[src/rtl/spmv_row_feeder_pkg.sv]
// ---------------------------------------------------------------------------
// spmv_feed_pkg: shared widths, FSM encoding and element field slots. Rev 1.0
// ---------------------------------------------------------------------------
`default_nettype none

package spmv_feed_pkg;

  localparam int PTR_W_DEF  = 32;
  localparam int DATA_W_DEF = 64;

  typedef logic [1:0] feed_state_t;

  localparam logic [1:0] ST_IDLE  = 2'd0;
  localparam logic [1:0] ST_BASE  = 2'd1;
  localparam logic [1:0] ST_ROWS  = 2'd2;
  localparam logic [1:0] ST_DRAIN = 2'd3;

  // Element word is {x, val}; slot index times DATA_W gives the field LSB.
  localparam int ELEM_VAL_SLOT = 0;
  localparam int ELEM_X_SLOT   = 1;

endpackage

`default_nettype wire

[src/rtl/spmv_row_feeder_axis_fork2.sv]
// ---------------------------------------------------------------------------
// axis_fork2: one AXIS input split into two independently registered outputs. Rev 1.0
// ---------------------------------------------------------------------------
`default_nettype none

module axis_fork2 #(
  parameter int W_A = 64,
  parameter int W_B = 64
) (
  input  logic           clk,
  input  logic           rstn,
  input  logic           i_enable,
  input  logic [W_A-1:0] i_s_a_data,
  input  logic [W_B-1:0] i_s_b_data,
  input  logic           i_s_valid,
  output logic           o_s_ready,
  output logic           o_s_hs,
  output logic [W_A-1:0] o_m_a_data,
  output logic           o_m_a_valid,
  input  logic           i_m_a_ready,
  output logic [W_B-1:0] o_m_b_data,
  output logic           o_m_b_valid,
  input  logic           i_m_b_ready
);

  logic [W_A-1:0] r_a_data;
  logic [W_B-1:0] r_b_data;
  logic           r_a_valid;
  logic           r_b_valid;
  logic           w_a_free;
  logic           w_b_free;
  logic           w_s_ready;
  logic           w_s_hs;

  // An input word is only taken when both output slots can hold it, so the
  // two halves of a word always leave in the same relative order.
  assign w_a_free  = !r_a_valid || i_m_a_ready;
  assign w_b_free  = !r_b_valid || i_m_b_ready;
  assign w_s_ready = i_enable && w_a_free && w_b_free;
  assign w_s_hs    = i_s_valid && w_s_ready;

  always_ff @(posedge clk or negedge rstn) begin
    if (!rstn) begin
      r_a_data  <= '0;
      r_b_data  <= '0;
      r_a_valid <= 1'b0;
      r_b_valid <= 1'b0;
    end else begin
      if (w_s_hs) begin
        r_a_data  <= i_s_a_data;
        r_a_valid <= 1'b1;
      end else if (i_m_a_ready) begin
        r_a_valid <= 1'b0;
      end
      if (w_s_hs) begin
        r_b_data  <= i_s_b_data;
        r_b_valid <= 1'b1;
      end else if (i_m_b_ready) begin
        r_b_valid <= 1'b0;
      end
    end
  end

  assign o_s_ready   = w_s_ready;
  assign o_s_hs      = w_s_hs;
  assign o_m_a_data  = r_a_data;
  assign o_m_a_valid = r_a_valid;
  assign o_m_b_data  = r_b_data;
  assign o_m_b_valid = r_b_valid;

endmodule

`default_nettype wire

[src/rtl/spmv_row_feeder.sv]
// ---------------------------------------------------------------------------
// spmv_row_feeder: CSR row pointers to per-row TIMES, {x,val} split to A/B. Rev 1.0
// ---------------------------------------------------------------------------
`default_nettype none

module spmv_row_feeder
  import spmv_feed_pkg::*;
#(
  parameter int PTR_W  = PTR_W_DEF,
  parameter int DATA_W = DATA_W_DEF
) (
  input  logic                clk,
  input  logic                rstn,
  input  logic                start,
  input  logic [PTR_W-1:0]    num_rows,
  output logic                busy,
  output logic                done,
  output logic                err,
  input  logic [PTR_W-1:0]    S_AXIS_PTR_tdata,
  input  logic                S_AXIS_PTR_tvalid,
  output logic                S_AXIS_PTR_tready,
  input  logic [2*DATA_W-1:0] S_AXIS_ELEM_tdata,
  input  logic                S_AXIS_ELEM_tvalid,
  output logic                S_AXIS_ELEM_tready,
  output logic [DATA_W-1:0]   M_AXIS_A_tdata,
  output logic                M_AXIS_A_tvalid,
  input  logic                M_AXIS_A_tready,
  output logic [DATA_W-1:0]   M_AXIS_B_tdata,
  output logic                M_AXIS_B_tvalid,
  input  logic                M_AXIS_B_tready,
  output logic [PTR_W-1:0]    M_AXIS_TIMES_tdata,
  output logic                M_AXIS_TIMES_tvalid,
  input  logic                M_AXIS_TIMES_tready
);

  feed_state_t      r_state;
  logic [PTR_W-1:0] r_rows_left;
  logic [PTR_W-1:0] r_prev;
  logic [PTR_W-1:0] r_nnz;
  logic [PTR_W-1:0] r_times_data;
  logic             r_times_valid;
  logic             r_busy;
  logic             r_done;
  logic             r_err;

  logic             w_times_free;
  logic             w_ptr_ready;
  logic             w_ptr_hs;
  logic             w_row_hs;
  logic             w_ptr_dec;
  logic [PTR_W-1:0] w_len;
  logic [PTR_W-1:0] w_add;
  logic [PTR_W-1:0] w_sub;
  logic [PTR_W-1:0] w_nnz_next;
  logic             w_elem_hs;
  logic             w_a_valid;
  logic             w_b_valid;
  logic             w_drained;

  assign w_times_free = !r_times_valid || M_AXIS_TIMES_tready;
  assign w_ptr_ready  = (r_state == ST_BASE) || ((r_state == ST_ROWS) && w_times_free);
  assign w_ptr_hs     = S_AXIS_PTR_tvalid && w_ptr_ready;
  assign w_row_hs     = w_ptr_hs && (r_state == ST_ROWS);

  // A decreasing pointer is malformed CSR: emit an empty row and flag it.
  assign w_ptr_dec = S_AXIS_PTR_tdata < r_prev;
  assign w_len     = w_ptr_dec ? '0 : (S_AXIS_PTR_tdata - r_prev);

  assign w_add      = w_row_hs ? w_len : '0;
  assign w_sub      = {{(PTR_W-1){1'b0}}, w_elem_hs};
  assign w_nnz_next = r_nnz + w_add - w_sub;

  assign w_drained = !r_times_valid && (r_nnz == '0) && !w_a_valid && !w_b_valid;

  always_ff @(posedge clk or negedge rstn) begin
    if (!rstn) begin
      r_state       <= ST_IDLE;
      r_rows_left   <= '0;
      r_prev        <= '0;
      r_nnz         <= '0;
      r_times_data  <= '0;
      r_times_valid <= 1'b0;
      r_busy        <= 1'b0;
      r_done        <= 1'b0;
      r_err         <= 1'b0;
    end else begin
      r_done <= 1'b0;
      r_nnz  <= w_nnz_next;

      if (w_row_hs) begin
        r_times_data  <= w_len;
        r_times_valid <= 1'b1;
      end else if (M_AXIS_TIMES_tready) begin
        r_times_valid <= 1'b0;
      end

      case (r_state)
        ST_IDLE: begin
          if (start) begin
            r_err <= 1'b0;
            if (num_rows != '0) begin
              r_rows_left <= num_rows;
              r_nnz       <= '0;
              r_busy      <= 1'b1;
              r_state     <= ST_BASE;
            end else begin
              r_done <= 1'b1;
            end
          end
        end
        ST_BASE: begin
          if (w_ptr_hs) begin
            r_prev  <= S_AXIS_PTR_tdata;
            r_state <= ST_ROWS;
          end
        end
        ST_ROWS: begin
          if (w_row_hs) begin
            r_prev      <= S_AXIS_PTR_tdata;
            r_rows_left <= r_rows_left - 1'b1;
            if (w_ptr_dec) begin
              r_err <= 1'b1;
            end
            if (r_rows_left == PTR_W'(1)) begin
              r_state <= ST_DRAIN;
            end
          end
        end
        ST_DRAIN: begin
          if (w_drained) begin
            r_done  <= 1'b1;
            r_busy  <= 1'b0;
            r_state <= ST_IDLE;
          end
        end
        default: r_state <= ST_IDLE;
      endcase
    end
  end

  // Elements flow only against row lengths already registered, which keeps
  // every element behind the pointer that announced it.
  axis_fork2 #(
    .W_A (DATA_W),
    .W_B (DATA_W)
  ) u_fork (
    .clk         (clk),
    .rstn        (rstn),
    .i_enable    (r_nnz != '0),
    .i_s_a_data  (S_AXIS_ELEM_tdata[ELEM_VAL_SLOT*DATA_W +: DATA_W]),
    .i_s_b_data  (S_AXIS_ELEM_tdata[ELEM_X_SLOT*DATA_W +: DATA_W]),
    .i_s_valid   (S_AXIS_ELEM_tvalid),
    .o_s_ready   (S_AXIS_ELEM_tready),
    .o_s_hs      (w_elem_hs),
    .o_m_a_data  (M_AXIS_A_tdata),
    .o_m_a_valid (w_a_valid),
    .i_m_a_ready (M_AXIS_A_tready),
    .o_m_b_data  (M_AXIS_B_tdata),
    .o_m_b_valid (w_b_valid),
    .i_m_b_ready (M_AXIS_B_tready)
  );

  assign M_AXIS_A_tvalid     = w_a_valid;
  assign M_AXIS_B_tvalid     = w_b_valid;
  assign S_AXIS_PTR_tready   = w_ptr_ready;
  assign M_AXIS_TIMES_tdata  = r_times_data;
  assign M_AXIS_TIMES_tvalid = r_times_valid;
  assign busy                = r_busy;
  assign done                = r_done;
  assign err                 = r_err;

endmodule

`default_nettype wire
[config.mk]
export PLATFORM = ihp-sg13g2
export DESIGN_NAME = spmv_row_feeder
export DESIGN_NICKNAME = d
export VERILOG_FILES = /design/src/rtl/spmv_row_feeder_pkg.sv /design/src/rtl/spmv_row_feeder_axis_fork2.sv /design/src/rtl/spmv_row_feeder.sv
export SDC_FILE = /design/constraint.sdc
export NUM_CORES = 1
export LEC_CHECK = 0
export BUFFER_PORTS_ARGS = -buffer_cell sg13g2_buf_2
export CAP_MARGIN = 40
export CORE_MARGIN = 20
export CORE_UTILIZATION = 60
export DETAILED_ROUTE_END_ITERATION = 10
export PLACE_DENSITY = 0.86
export SYNTH_ARGS = -nofsm -noshare
export SYNTH_HDL_FRONTEND = slang
export SYNTH_HIERARCHICAL = 1
export SYNTH_SLANG_ARGS = --single-unit
[constraint.sdc]
create_clock -name clk -period 11.12 [get_ports clk]
set_clock_uncertainty 0.15 [all_clocks]
set_input_delay 2.224 -clock clk [delete_from_list [all_inputs] [get_ports clk]]
set_output_delay 2.224 -clock clk [all_outputs]
set_load 0.005 [all_outputs]
==> flow_metrics.env, run 1 <==
export IMPL_wl_metal3_um=35700
export IMPL_syn_instance_count=2022
export IMPL_post_synth_top_count_cell="sg13g2_dfrbpq_1"
export IMPL_fanout_violations=0
export IMPL_die_height_um=268
export IMPL_ctsRootBufferMaster="sg13g2_buf_8"
export IMPL_setup_worst_path_end_class="flip-flop"
export IMPL_synthesized_area_fraction_occupied_by_and_or_nand_nor_cells=0.210
export IMPL_post_place_ws_ns=4.19
export IMPL_clock_tree_buffer_depth=3
export IMPL_timing_final_setup_violations=0
export IMPL_grt_first_pass_wirelength_um=120000
export IMPL_rsz0062_at_grt="no"
export IMPL_clock_fmax_mhz=148
export IMPL_antenna_left=0
export IMPL_timing_max_cap_violations=0
export IMPL_cts_setup_buffers=0
export IMPL_synth_top_cells_by_count="sg13g2_dfrbpq_1, sg13g2_o21ai_1, sg13g2_nor2_1"
export IMPL_hold_buf_cts=0
export IMPL_finalWorstPathRequiredPeriod_ns=6.75
export IMPL_critical_path_arrival_ns=6.78
export IMPL_hold_slack_ns=0.149
export IMPL_number_of_vias_per_cell_after_detailed_routing=7.11
export IMPL_synth_largest_area_cell="sg13g2_dfrbpq_1"
export IMPL_slew_viols_final=0
export IMPL_finish_instance_area_um2=35400
export IMPL_number_of_placement_rows=59
export IMPL_route_layer_metal2_wl_um=39800
export IMPL_endpoint="r_nnz[28]$_DFF_PN0_"
export IMPL_relSlewSlack=0.767
export IMPL_first_global_vias=15900
export IMPL_cts_num_sinks=264
export IMPL_fp_coreArea_um2=50700
export IMPL_synth_compound_area_share=0.142
export IMPL_yosys_warnings=4
export IMPL_worst_r2r_startpoint="r_prev[6]$_DFFE_PN0P_"
export IMPL_post_dp_hpwl_um=63900
export IMPL_worst_path_max_fanout=8
export IMPL_cp_startpoint="S_AXIS_PTR_tdata[6]"
export IMPL_synth_seq_cells=264
export IMPL_wire_length_on_metal4_um=6300
export IMPL_num_nets_final=2551
export IMPL_worstHoldPathType="reg2reg"
export IMPL_postSynthAreaPerCell_um2=15.4
export IMPL_synth_top_cells_by_area="sg13g2_dfrbpq_1, sg13g2_mux2_2, sg13g2_o21ai_1, sg13g2_xnor2_1, sg13g2_nor2_1"
export IMPL_muxShareOfSynthArea=0.0901
export IMPL_top_level_ports=368
export IMPL_max_slew_worst_pin_slew_ns=0.583
export IMPL_synth_cell_type_count=38
export IMPL_dominant_combinational_cell_family_by_area_after_synthesis="simple AND/OR/NAND/NOR gates"
export IMPL_setup_tns_ns=0
export IMPL_globalRoute_totalOverflow=0
export IMPL_placement_cell_area_um2=33400
export IMPL_antenna_cells=0
export IMPL_post_cts_resize_count=0
export IMPL_r2r_setup_slack_ns=6.08
export IMPL_worstPathRequired_ns=11.15
export IMPL_nWellTaps=0
export IMPL_synth_sequential_area_ratio=0.414
export IMPL_detail_route_drc_violations=0
export IMPL_final_layout_size_suffix_gt1_frac=0.226
export IMPL_finalWorstSetupSlack_ns=4.37
export IMPL_cts_tree="done"
export IMPL_outcome="finished, final reports clean"
export IMPL_p_per_area_nw_per_um2=112
export IMPL_synth_top_cell_area_share=0.414
export IMPL_antenna_found_initial=0
export IMPL_r2r_end="r_nnz[28]$_DFF_PN0_"
export IMPL_timing_setup_critical_path_class="in2reg"
export IMPL_timing_reg2reg_worst_path_depth=24
export IMPL_synthToLayoutAreaGrowth_pct=13.5
export IMPL_start_util=0.615
export IMPL_ir_drop_mv=2.72
export IMPL_drt_pass1_iterations=5
export IMPL_numCtsBuffers=42
export IMPL_timing_final_crit_share=0.607
export IMPL_static_leakage_power_nw=1240
export IMPL_synthesis_area_um2=31200
export IMPL_grt_resource_usage_total=0.144
export IMPL_globalplace_congestion=0.712
export IMPL_clock_latency_reported_for_the_late_side_of_the_worst_skew_pair_ns=0.31
export IMPL_htree_num_levels=3
export IMPL_postSynthNetCount=2222
export IMPL_fin_util=0.698
export IMPL_hold_violations_final=0
export IMPL_ys_flop_type="sg13g2_dfrbpq_1"
export IMPL_dieArea_um2=71900
export IMPL_initialDrtViolationCount=1448
export IMPL_num_vias=16700
export IMPL_maximum_number_of_pins_on_one_net_before_global_route_repair=9
export IMPL_die_width_um=268
export IMPL_port_buffers=367
export IMPL_worstSetupStartpointType="input pin"
export IMPL_cts_reportedPaths_clkPinSlew_ns=0.03
export IMPL_routed_wire_length_per_instance_um=34.7
export IMPL_totalWireLength_um=81900
export IMPL_synthXorXnorAreaFrac=0.0581
-- per-layer routing --
| layer | share of wire | vias to the layer above | global-route usage |
|---|---|---|---|
| Metal3 | 0.44 | 1014 | 0.222 |
| Metal5 | 0.0018 | - | 0 |
| Metal1 | - | 7796 | - |
| Metal4 | 0.077 | 19 | 0.00972 |
| Metal2 | 0.49 | 7911 | 0.358 |
-- cell usage in the layout (no fill, tap or decap), drive strengths merged --
cell | netlist | layout
buf | 217 | 551
dfrbpq | 264 | 264
o21ai | 207 | 207
nor2 | 170 | 170
nand2 | 155 | 155
mux2 | 145 | 145
xnor2 | 100 | 100
inv | 96 | 96
a21oi | 96 | 96
nor3 | 65 | 65
nand2b | 62 | 62
nand3 | 54 | 54
a22oi | 50 | 50
nor2b | 50 | 50
a21o | 49 | 49
nor4 | 45 | 45
a221oi | 36 | 36
nand4 | 34 | 34
and2 | 34 | 34
xor2 | 25 | 25
or2 | 16 | 16
or3 | 13 | 13
or4 | 11 | 11
and4 | 11 | 11
and3 | 9 | 9
nand3b | 8 | 8
-- flip-flops by register name, summed over array words and instances (netlist names) --
signal,count
r_rows_left,32
r_state,2
u_fork/o_m_b_data,64
done,1
u_fork/o_m_a_data,64
M_AXIS_TIMES_tvalid,1
r_prev,32
err,1
u_fork/o_m_a_valid,1
busy,1
u_fork/o_m_b_valid,1
r_nnz,32
M_AXIS_TIMES_tdata,32
-- area by class of cell --
class,count,area [um^2]
Inverter,96,528
Fill cell,2206,15300
Clock buffer,49,2030
Multi-Input combinational cell,1445,15600
Timing Repair Buffer,502,4310
Sequential cell,264,12900
-- worst max-delay path, stage by stage --
cell,delay (ns)
sg13g2_buf_2,0.09
sg13g2_xor2_1,0.25
sg13g2_nor2_2,0.06
sg13g2_a221oi_1,0.22
sg13g2_or2_1,0.15
sg13g2_nand4_1,0.28
sg13g2_a221oi_1,0.47
sg13g2_buf_1,0.25
sg13g2_buf_1,0.21
sg13g2_o21ai_1,0.09
sg13g2_a221oi_1,0.19
sg13g2_xnor2_1,0.17
sg13g2_and2_1,0.12
sg13g2_and4_1,0.25
sg13g2_a221oi_1,0.17
sg13g2_o21ai_1,0.17
sg13g2_nand4_1,0.32
sg13g2_nand4_1,0.13
sg13g2_nand4_1,0.14
sg13g2_o21ai_1,0.17
sg13g2_a21oi_2,0.13
sg13g2_a221oi_1,0.17
sg13g2_nand4_1,0.17
sg13g2_xnor2_1,0.14
sg13g2_nor2_2,0.05
-- power breakdown --
part           switching, mW  total (mW)  internal [mW]
clock                  0.299       0.879          0.580
sequential             0.150        1.76           1.61
combinational          0.751        1.34          0.584
-- stage by stage --
step / std cells / power, mW
finish: 2356 / 3.97
global placement: 2307 / 2.98
detailed placement: 2307 / 3.04
floorplan: 2022 / 2.70
CTS: 2356 / 3.94
global route: 2356 / 4.14
-- how the worst min path moves through the flow --
stage / cells after the start / end / startpoint
after floorplan: 2 / err$_DFFE_PN0P_ / err$_DFFE_PN0P_
after global placement: 2 / r_rows_left[17]$_DFFE_PN0P_ / r_rows_left[17]$_DFFE_PN0P_
after global routing: 2 / busy$_DFFE_PN0P_ / busy$_DFFE_PN0P_
final: 2 / r_rows_left[17]$_DFFE_PN0P_ / r_rows_left[17]$_DFFE_PN0P_
after detailed placement: 2 / r_rows_left[17]$_DFFE_PN0P_ / r_rows_left[17]$_DFFE_PN0P_
after CTS: 2 / r_rows_left[17]$_DFFE_PN0P_ / r_rows_left[17]$_DFFE_PN0P_
-- kinds of logic (layout without fill, tap and decap cells) --
family | after synthesis | count (layout)
AOI/OAI and AO/OA | 438 | 438
xor gates and xnor gates | 125 | 125
buffers and inverters | 313 | 647
DFF | 264 | 264
muxes | 145 | 145
and+or+nand+nor | 737 | 737
(Power assumes the default switching activity.)
==> run 2, diff against run 1 <==
- CORE_UTILIZATION: 60 -> 57
- PLACE_DENSITY: 0.86 -> 0.83
- clock period: 11.12 -> 6.9 ns (I/O delays scaled with it)
==> run 2 against run 1 <==
Utilization fell by 4.2 points. Register-to-register slack got worse by 4.1 ns. Sequential cell count did not move. Cell area fell by 0.10%. Worst setup slack got worse by 3.3 ns. Via count fell by 2.8%. Critical path depth did not move. Largest power group unchanged. Clock-buffer cell count did not move. Combinational power rose by 59%. Die area rose by 4.5%.
==> flow_metrics.env, run 2 (synthesized netlist as in run 1, its figures left out) <==
export IMPL_die_height_um=274
export IMPL_number_of_vias_per_cell_after_detailed_routing=6.92
export IMPL_p_per_area_nw_per_um2=180
export IMPL_dieArea_um2=75100
export IMPL_hold_slack_ns=0.146
export IMPL_critPathSlowestCell="sg13g2_a221oi_1"
export IMPL_timing_setup_critical_path_class="in2reg"
export IMPL_critical_path_arrival_ns=5.86
export IMPL_route_layer_metal2_wl_um=37200
export IMPL_wire_length_on_metal4_um=5200
export IMPL_cts_reportedPaths_clkPinSlew_ns=0.03
export IMPL_r2r_setup_slack_ns=1.96
export IMPL_die_width_um=274
export IMPL_grt_first_pass_wirelength_um=117000
export IMPL_worst_path_max_fanout=8
export IMPL_antenna_cells=0
export IMPL_worstHoldPathType="reg2reg"
export IMPL_clock_tree_buffer_depth=3
export IMPL_totalWireLength_um=77800
export IMPL_cts_num_sinks=264
export IMPL_post_cts_resize_count=0
export IMPL_routed_wire_length_per_instance_um=33.1
export IMPL_layout_commonest_cell="sg13g2_buf_2"
export IMPL_cts_setup_buffers=0
export IMPL_drt_pass1_iterations=5
export IMPL_antenna_left=0
export IMPL_finalWorstPathRequiredPeriod_ns=5.83
export IMPL_clock_latency_reported_for_the_late_side_of_the_worst_skew_pair_ns=0.31
export IMPL_ir_drop_mv=5.49
export IMPL_post_dp_hpwl_um=61500
export IMPL_timing_max_cap_violations=0
export IMPL_cp_slowest_stage_delay_ns=0.38
export IMPL_max_slew_worst_pin_slew_ns=0.590
export IMPL_ctsRootBufferMaster="sg13g2_buf_8"
export IMPL_setup_tns_ns=0
export IMPL_hold_buf_cts=0
export IMPL_start_util=0.579
export IMPL_fin_util=0.656
export IMPL_static_leakage_power_nw=1430
export IMPL_num_vias=16300
export IMPL_antenna_found_initial=0
export IMPL_nWellTaps=0
export IMPL_cts_tree="done"
export IMPL_port_buffers=367
export IMPL_maximum_number_of_pins_on_one_net_before_global_route_repair=9
export IMPL_grt_resource_usage_total=0.131
export IMPL_slew_viols_final=0
export IMPL_final_layout_size_suffix_gt1_frac=0.227
export IMPL_initialDrtViolationCount=1139
export IMPL_globalRoute_totalOverflow=0
export IMPL_first_global_vias=16000
export IMPL_hold_violations_final=0
export IMPL_relSlewSlack=0.765
export IMPL_num_nets_final=2546
export IMPL_timing_final_crit_share=0.845
export IMPL_numCtsBuffers=42
export IMPL_fp_coreArea_um2=53900
export IMPL_power_total_mw=6.36
export IMPL_setup_worst_path_end_class="flip-flop"
export IMPL_mostFrequentLayoutCells="sg13g2_buf_2, sg13g2_dfrbpq_1, sg13g2_o21ai_1, sg13g2_nor2_1, sg13g2_nand2_1"
export IMPL_timing_final_setup_violations=0
export IMPL_detail_route_drc_violations=0
export IMPL_synthToLayoutAreaGrowth_pct=13.3
export IMPL_clock_fmax_mhz=172
export IMPL_worstSetupStartpointType="input pin"
export IMPL_critical_path_most_common_cell="sg13g2_nand4_1"
export IMPL_htree_num_levels=3
export IMPL_fanout_violations=0
export IMPL_outcome="finished, final reports clean"
export IMPL_top_level_ports=368
export IMPL_wl_metal3_um=35000
export IMPL_globalplace_congestion=0.686
export IMPL_worstPathRequired_ns=6.93
export IMPL_rsz0062_at_grt="no"
export IMPL_number_of_placement_rows=61
[run 2: cell count changes in the layout (fill, tap and decap cells not counted), sizes merged]
| cell | change |
|---|---|
| buf | -5 |
[run 2: per-layer routing]
layer,global-route usage,part of all wire,up-vias
Metal4,0.0108,0.067,23
Metal3,0.210,0.45,803
Metal2,0.313,0.48,7660
Metal1,-,-,7785
Metal5,0.00199,0.0049,-
[run 2: area by class of cell]
type / instances / area (um^2)
multi-input cells: 1445 / 15600
inverters: 96 / 528
clock buffers: 49 / 2030
fillers: 2516 / 18500
repair buffers: 497 / 4270
flip-flops and latches: 264 / 12900
[run 2: report_power, final]
group          switching (mW)  total, mW  internal (mW)
Combinational            1.18       2.13          0.941
Sequential              0.232       2.82           2.59
Clock                   0.475       1.41          0.934
[run 2: final timing paths]
path | from | to | cells past startpoint
hold / removal | r_rows_left[17]$_DFFE_PN0P_ | r_rows_left[17]$_DFFE_PN0P_ | 2
setup reg to reg | r_prev[6]$_DFFE_PN0P_ | r_nnz[28]$_DFF_PN0_ | 24
setup / recovery | S_AXIS_PTR_tdata[6] | r_nnz[28]$_DFF_PN0_ | 25
hold reg to reg | r_rows_left[17]$_DFFE_PN0P_ | r_rows_left[17]$_DFFE_PN0P_ | 2
min in group asynchronous | rstn | r_prev[22]$_DFFE_PN0P_ | 1
max in group asynchronous | rstn | u_fork/o_m_a_data[25]$_DFFE_PN0P_ | 7
[run 2: metrics by stage]
step | worst slack, ns | area, um^2 | std cells
after CTS | 1.21 | 35400 | 2351
after floorplan | 1.95 | 31200 | 2022
after global placement | 0.982 | 33400 | 2302
after detailed placement | 0.889 | 33400 | 2302
after global routing | 0.735 | 35400 | 2351
final | 1.07 | 35400 | 2351
[run 2: critical path: cells and delay by family]
family | cells | cell delay, ns
AO/OA/AOI/OAI | 7 | 1.31
XOR/XNOR | 3 | 0.54
buffers and inverters | 3 | 0.51
AND/OR/NAND/NOR | 12 | 2.11
==> run 3, diff against run 2 <==
- CORE_UTILIZATION: 57 -> 52
- PLACE_DENSITY: 0.83 -> 0.79
- clock period: 6.9 -> 4.9 ns (I/O delays scaled with it)
==> run 3 against run 2 <==
Combinational power is 43% higher. Sequential cell count stayed put. Non-clock buffer count is 67 higher. Register-to-register slack worse by 1.5 ns. First-iteration DRC count is 4.3% higher. Largest cell class unchanged. Global-route usage is 1.2 points lower. Total power is 41% higher. Via count is 0.18% higher. Cell count is 2.8% higher. Routed wire length is 1.6% lower. Highest routed layer unchanged.
==> flow_metrics.env, run 3 (synthesized netlist as in run 1, its figures left out) <==
export IMPL_worstHoldEndpoint="r_rows_left[17]$_DFFE_PN0P_"
export IMPL_htree_num_levels=3
export IMPL_nWellTaps=0
export IMPL_worstHoldPathType="reg2reg"
export IMPL_critPathSlowestCell="sg13g2_and4_1"
export IMPL_timing_hold_worst_path_depth=2
export IMPL_layout_commonest_cell="sg13g2_buf_2"
export IMPL_critical_path_most_common_cell="sg13g2_nand4_1"
export IMPL_final_cell_count_no_fill=2418
export IMPL_r2r_setup_slack_ns=0.46
export IMPL_wire_length_on_metal4_um=3940
export IMPL_worstSetupStartpointType="input pin"
export IMPL_die_height_um=285
export IMPL_antenna_found_initial=0
export IMPL_final_layout_size_suffix_gt1_frac=0.227
export IMPL_finalWorstPathRequiredPeriod_ns=4.68
export IMPL_number_of_placement_rows=64
export IMPL_antenna_left=0
export IMPL_route_layer_metal2_wl_um=37800
export IMPL_timing_reg2reg_worst_path_depth=28
export IMPL_dieArea_um2=81200
export IMPL_ctsRootBufferMaster="sg13g2_buf_8"
export IMPL_grt_first_pass_wirelength_um=113000
export IMPL_globalplace_congestion=0.671
export IMPL_clock_latency_reported_for_the_late_side_of_the_worst_skew_pair_ns=0.31
export IMPL_power_total_mw=8.99
export IMPL_max_slew_worst_pin_slew_ns=0.582
export IMPL_port_buffers=367
export IMPL_finish_instance_area_um2=35900
export IMPL_totalWireLength_um=76600
export IMPL_r2r_end="r_nnz[28]$_DFF_PN0_"
export IMPL_maximum_number_of_pins_on_one_net_before_global_route_repair=9
export IMPL_timing_final_setup_violations=0
export IMPL_routed_wire_length_per_instance_um=31.7
export IMPL_worst_path_max_fanout=8
export IMPL_initialDrtViolationCount=1188
export IMPL_fin_util=0.607
export IMPL_placement_cell_area_um2=33700
export IMPL_timing_setup_critical_path_class="in2reg"
export IMPL_nFillCells=2987
export IMPL_timing_final_crit_share=0.956
export IMPL_number_of_vias_per_cell_after_detailed_routing=6.74
export IMPL_fanout_violations=0
export IMPL_power_frac_clock=0.220
export IMPL_num_nets_final=2613
export IMPL_outcome="finished, final reports clean"
export IMPL_num_vias=16300
export IMPL_clock_tree_buffer_depth=3
export IMPL_place_inst=2353
export IMPL_first_global_vias=15800
export IMPL_globalRoute_totalOverflow=0
export IMPL_worstPathRequired_ns=4.93
export IMPL_hold_start="r_rows_left[17]$_DFFE_PN0P_"
export IMPL_hold_violations_final=0
export IMPL_finalWorstSetupSlack_ns=0.216
export IMPL_post_dp_hpwl_um=61500
export IMPL_worst_r2r_startpoint="r_nnz[8]$_DFF_PN0_"
export IMPL_cts_tree="done"
export IMPL_wl_metal3_um=34700
export IMPL_cts_reportedPaths_clkPinSlew_ns=0.03
export IMPL_slew_viols_final=0
export IMPL_relSlewSlack=0.768
export IMPL_fp_coreArea_um2=59200
export IMPL_drt_pass1_iterations=5
export IMPL_clock_fmax_mhz=213
export IMPL_detail_route_drc_violations=0
export IMPL_timing_max_cap_violations=0
export IMPL_grt_resource_usage_total=0.119
export IMPL_p_per_area_nw_per_um2=250
export IMPL_synthToLayoutAreaGrowth_pct=15.1
export IMPL_post_place_ws_ns=-0.256
export IMPL_mostFrequentLayoutCells="sg13g2_buf_2, sg13g2_dfrbpq_1, sg13g2_o21ai_1, sg13g2_buf_1, sg13g2_nor2_1"
export IMPL_cts_num_sinks=264
export IMPL_switching_power_mw=2.66
export IMPL_comb_power_share=0.338
export IMPL_numCtsBuffers=42
export IMPL_cp_slowest_stage_delay_ns=0.24
export IMPL_hold_slack_ns=0.152
export IMPL_internal_power_mw=6.33
export IMPL_setup_tns_ns=0
export IMPL_power_sequential_fraction=0.442
export IMPL_critical_path_arrival_ns=4.72
export IMPL_setup_worst_path_end_class="flip-flop"
export IMPL_ir_drop_mv=7.29
export IMPL_die_width_um=285
export IMPL_static_leakage_power_nw=1710
export IMPL_start_util=0.527
export IMPL_switching_share_of_total_power=0.296
export IMPL_antenna_cells=0
export IMPL_top_level_ports=368
==> run 3: critical path: cells and delay by family <==
kind / cells / cell delay (ns)
xor gates and xnor gates: 3 / 0.49
buffers and inverters: 5 / 0.64
AOI/OAI and AO/OA: 8 / 1.34
and+or+nand+nor: 11 / 1.26
==> run 3: worst max path at each step <==
stage / startpoint / endpoint / slack [ns] / cells past startpoint
final: S_AXIS_PTR_tdata[6] / r_nnz[28]$_DFF_PN0_ / 0.22 / 27
after global routing: S_AXIS_PTR_tdata[6] / r_nnz[28]$_DFF_PN0_ / -0.04 / 27
after CTS: S_AXIS_PTR_tdata[6] / r_nnz[28]$_DFF_PN0_ / 0.09 / 25
after detailed placement: S_AXIS_PTR_tdata[6] / r_nnz[28]$_DFF_PN0_ / -0.26 / 25
after global placement: S_AXIS_PTR_tdata[10] / r_nnz[28]$_DFF_PN0_ / -0.08 / 24
after floorplan: S_AXIS_PTR_tdata[8] / r_nnz[28]$_DFF_PN0_ / 0.35 / 33
==> run 3: per-layer routing <==
layer | up-vias | GRT usage | share of wire
Metal1 | 7915 | - | -
Metal3 | 702 | 0.193 | 0.45
Metal4 | 29 | 0.00314 | 0.051
Metal2 | 7655 | 0.288 | 0.49
Metal5 | - | 0.0000424 | 0.0022
==> run 3: what timing repair did <==
item,4_1_cts,5_1_grt
setup endpoints to repair,0,6
endpoints found under the hold margin,0,0
hold buffers,0,0
resized for setup,0,4
setup buffers,0,17
==> run 3: area by class of cell <==
class                   count  area (um^2)  share of cell area
inverters                  96          528              0.0147
multi-input cells        1445        15600               0.435
repair buffers            564         4810               0.134
clock buffers              49         2030              0.0564
flip-flops and latches    264        12900               0.360
==> run 3: power groups by stage <==
stage	sequential [mW]	combinational [mW]	clock, mW
3_5_place_dp	3.97	2.95	0
3_3_place_gp	3.97	2.87	0
4_1_cts	3.97	2.97	2.00
6_report	3.97	3.04	1.98
5_1_grt	4.02	3.31	2.07
2_1_floorplan	3.80	2.34	0
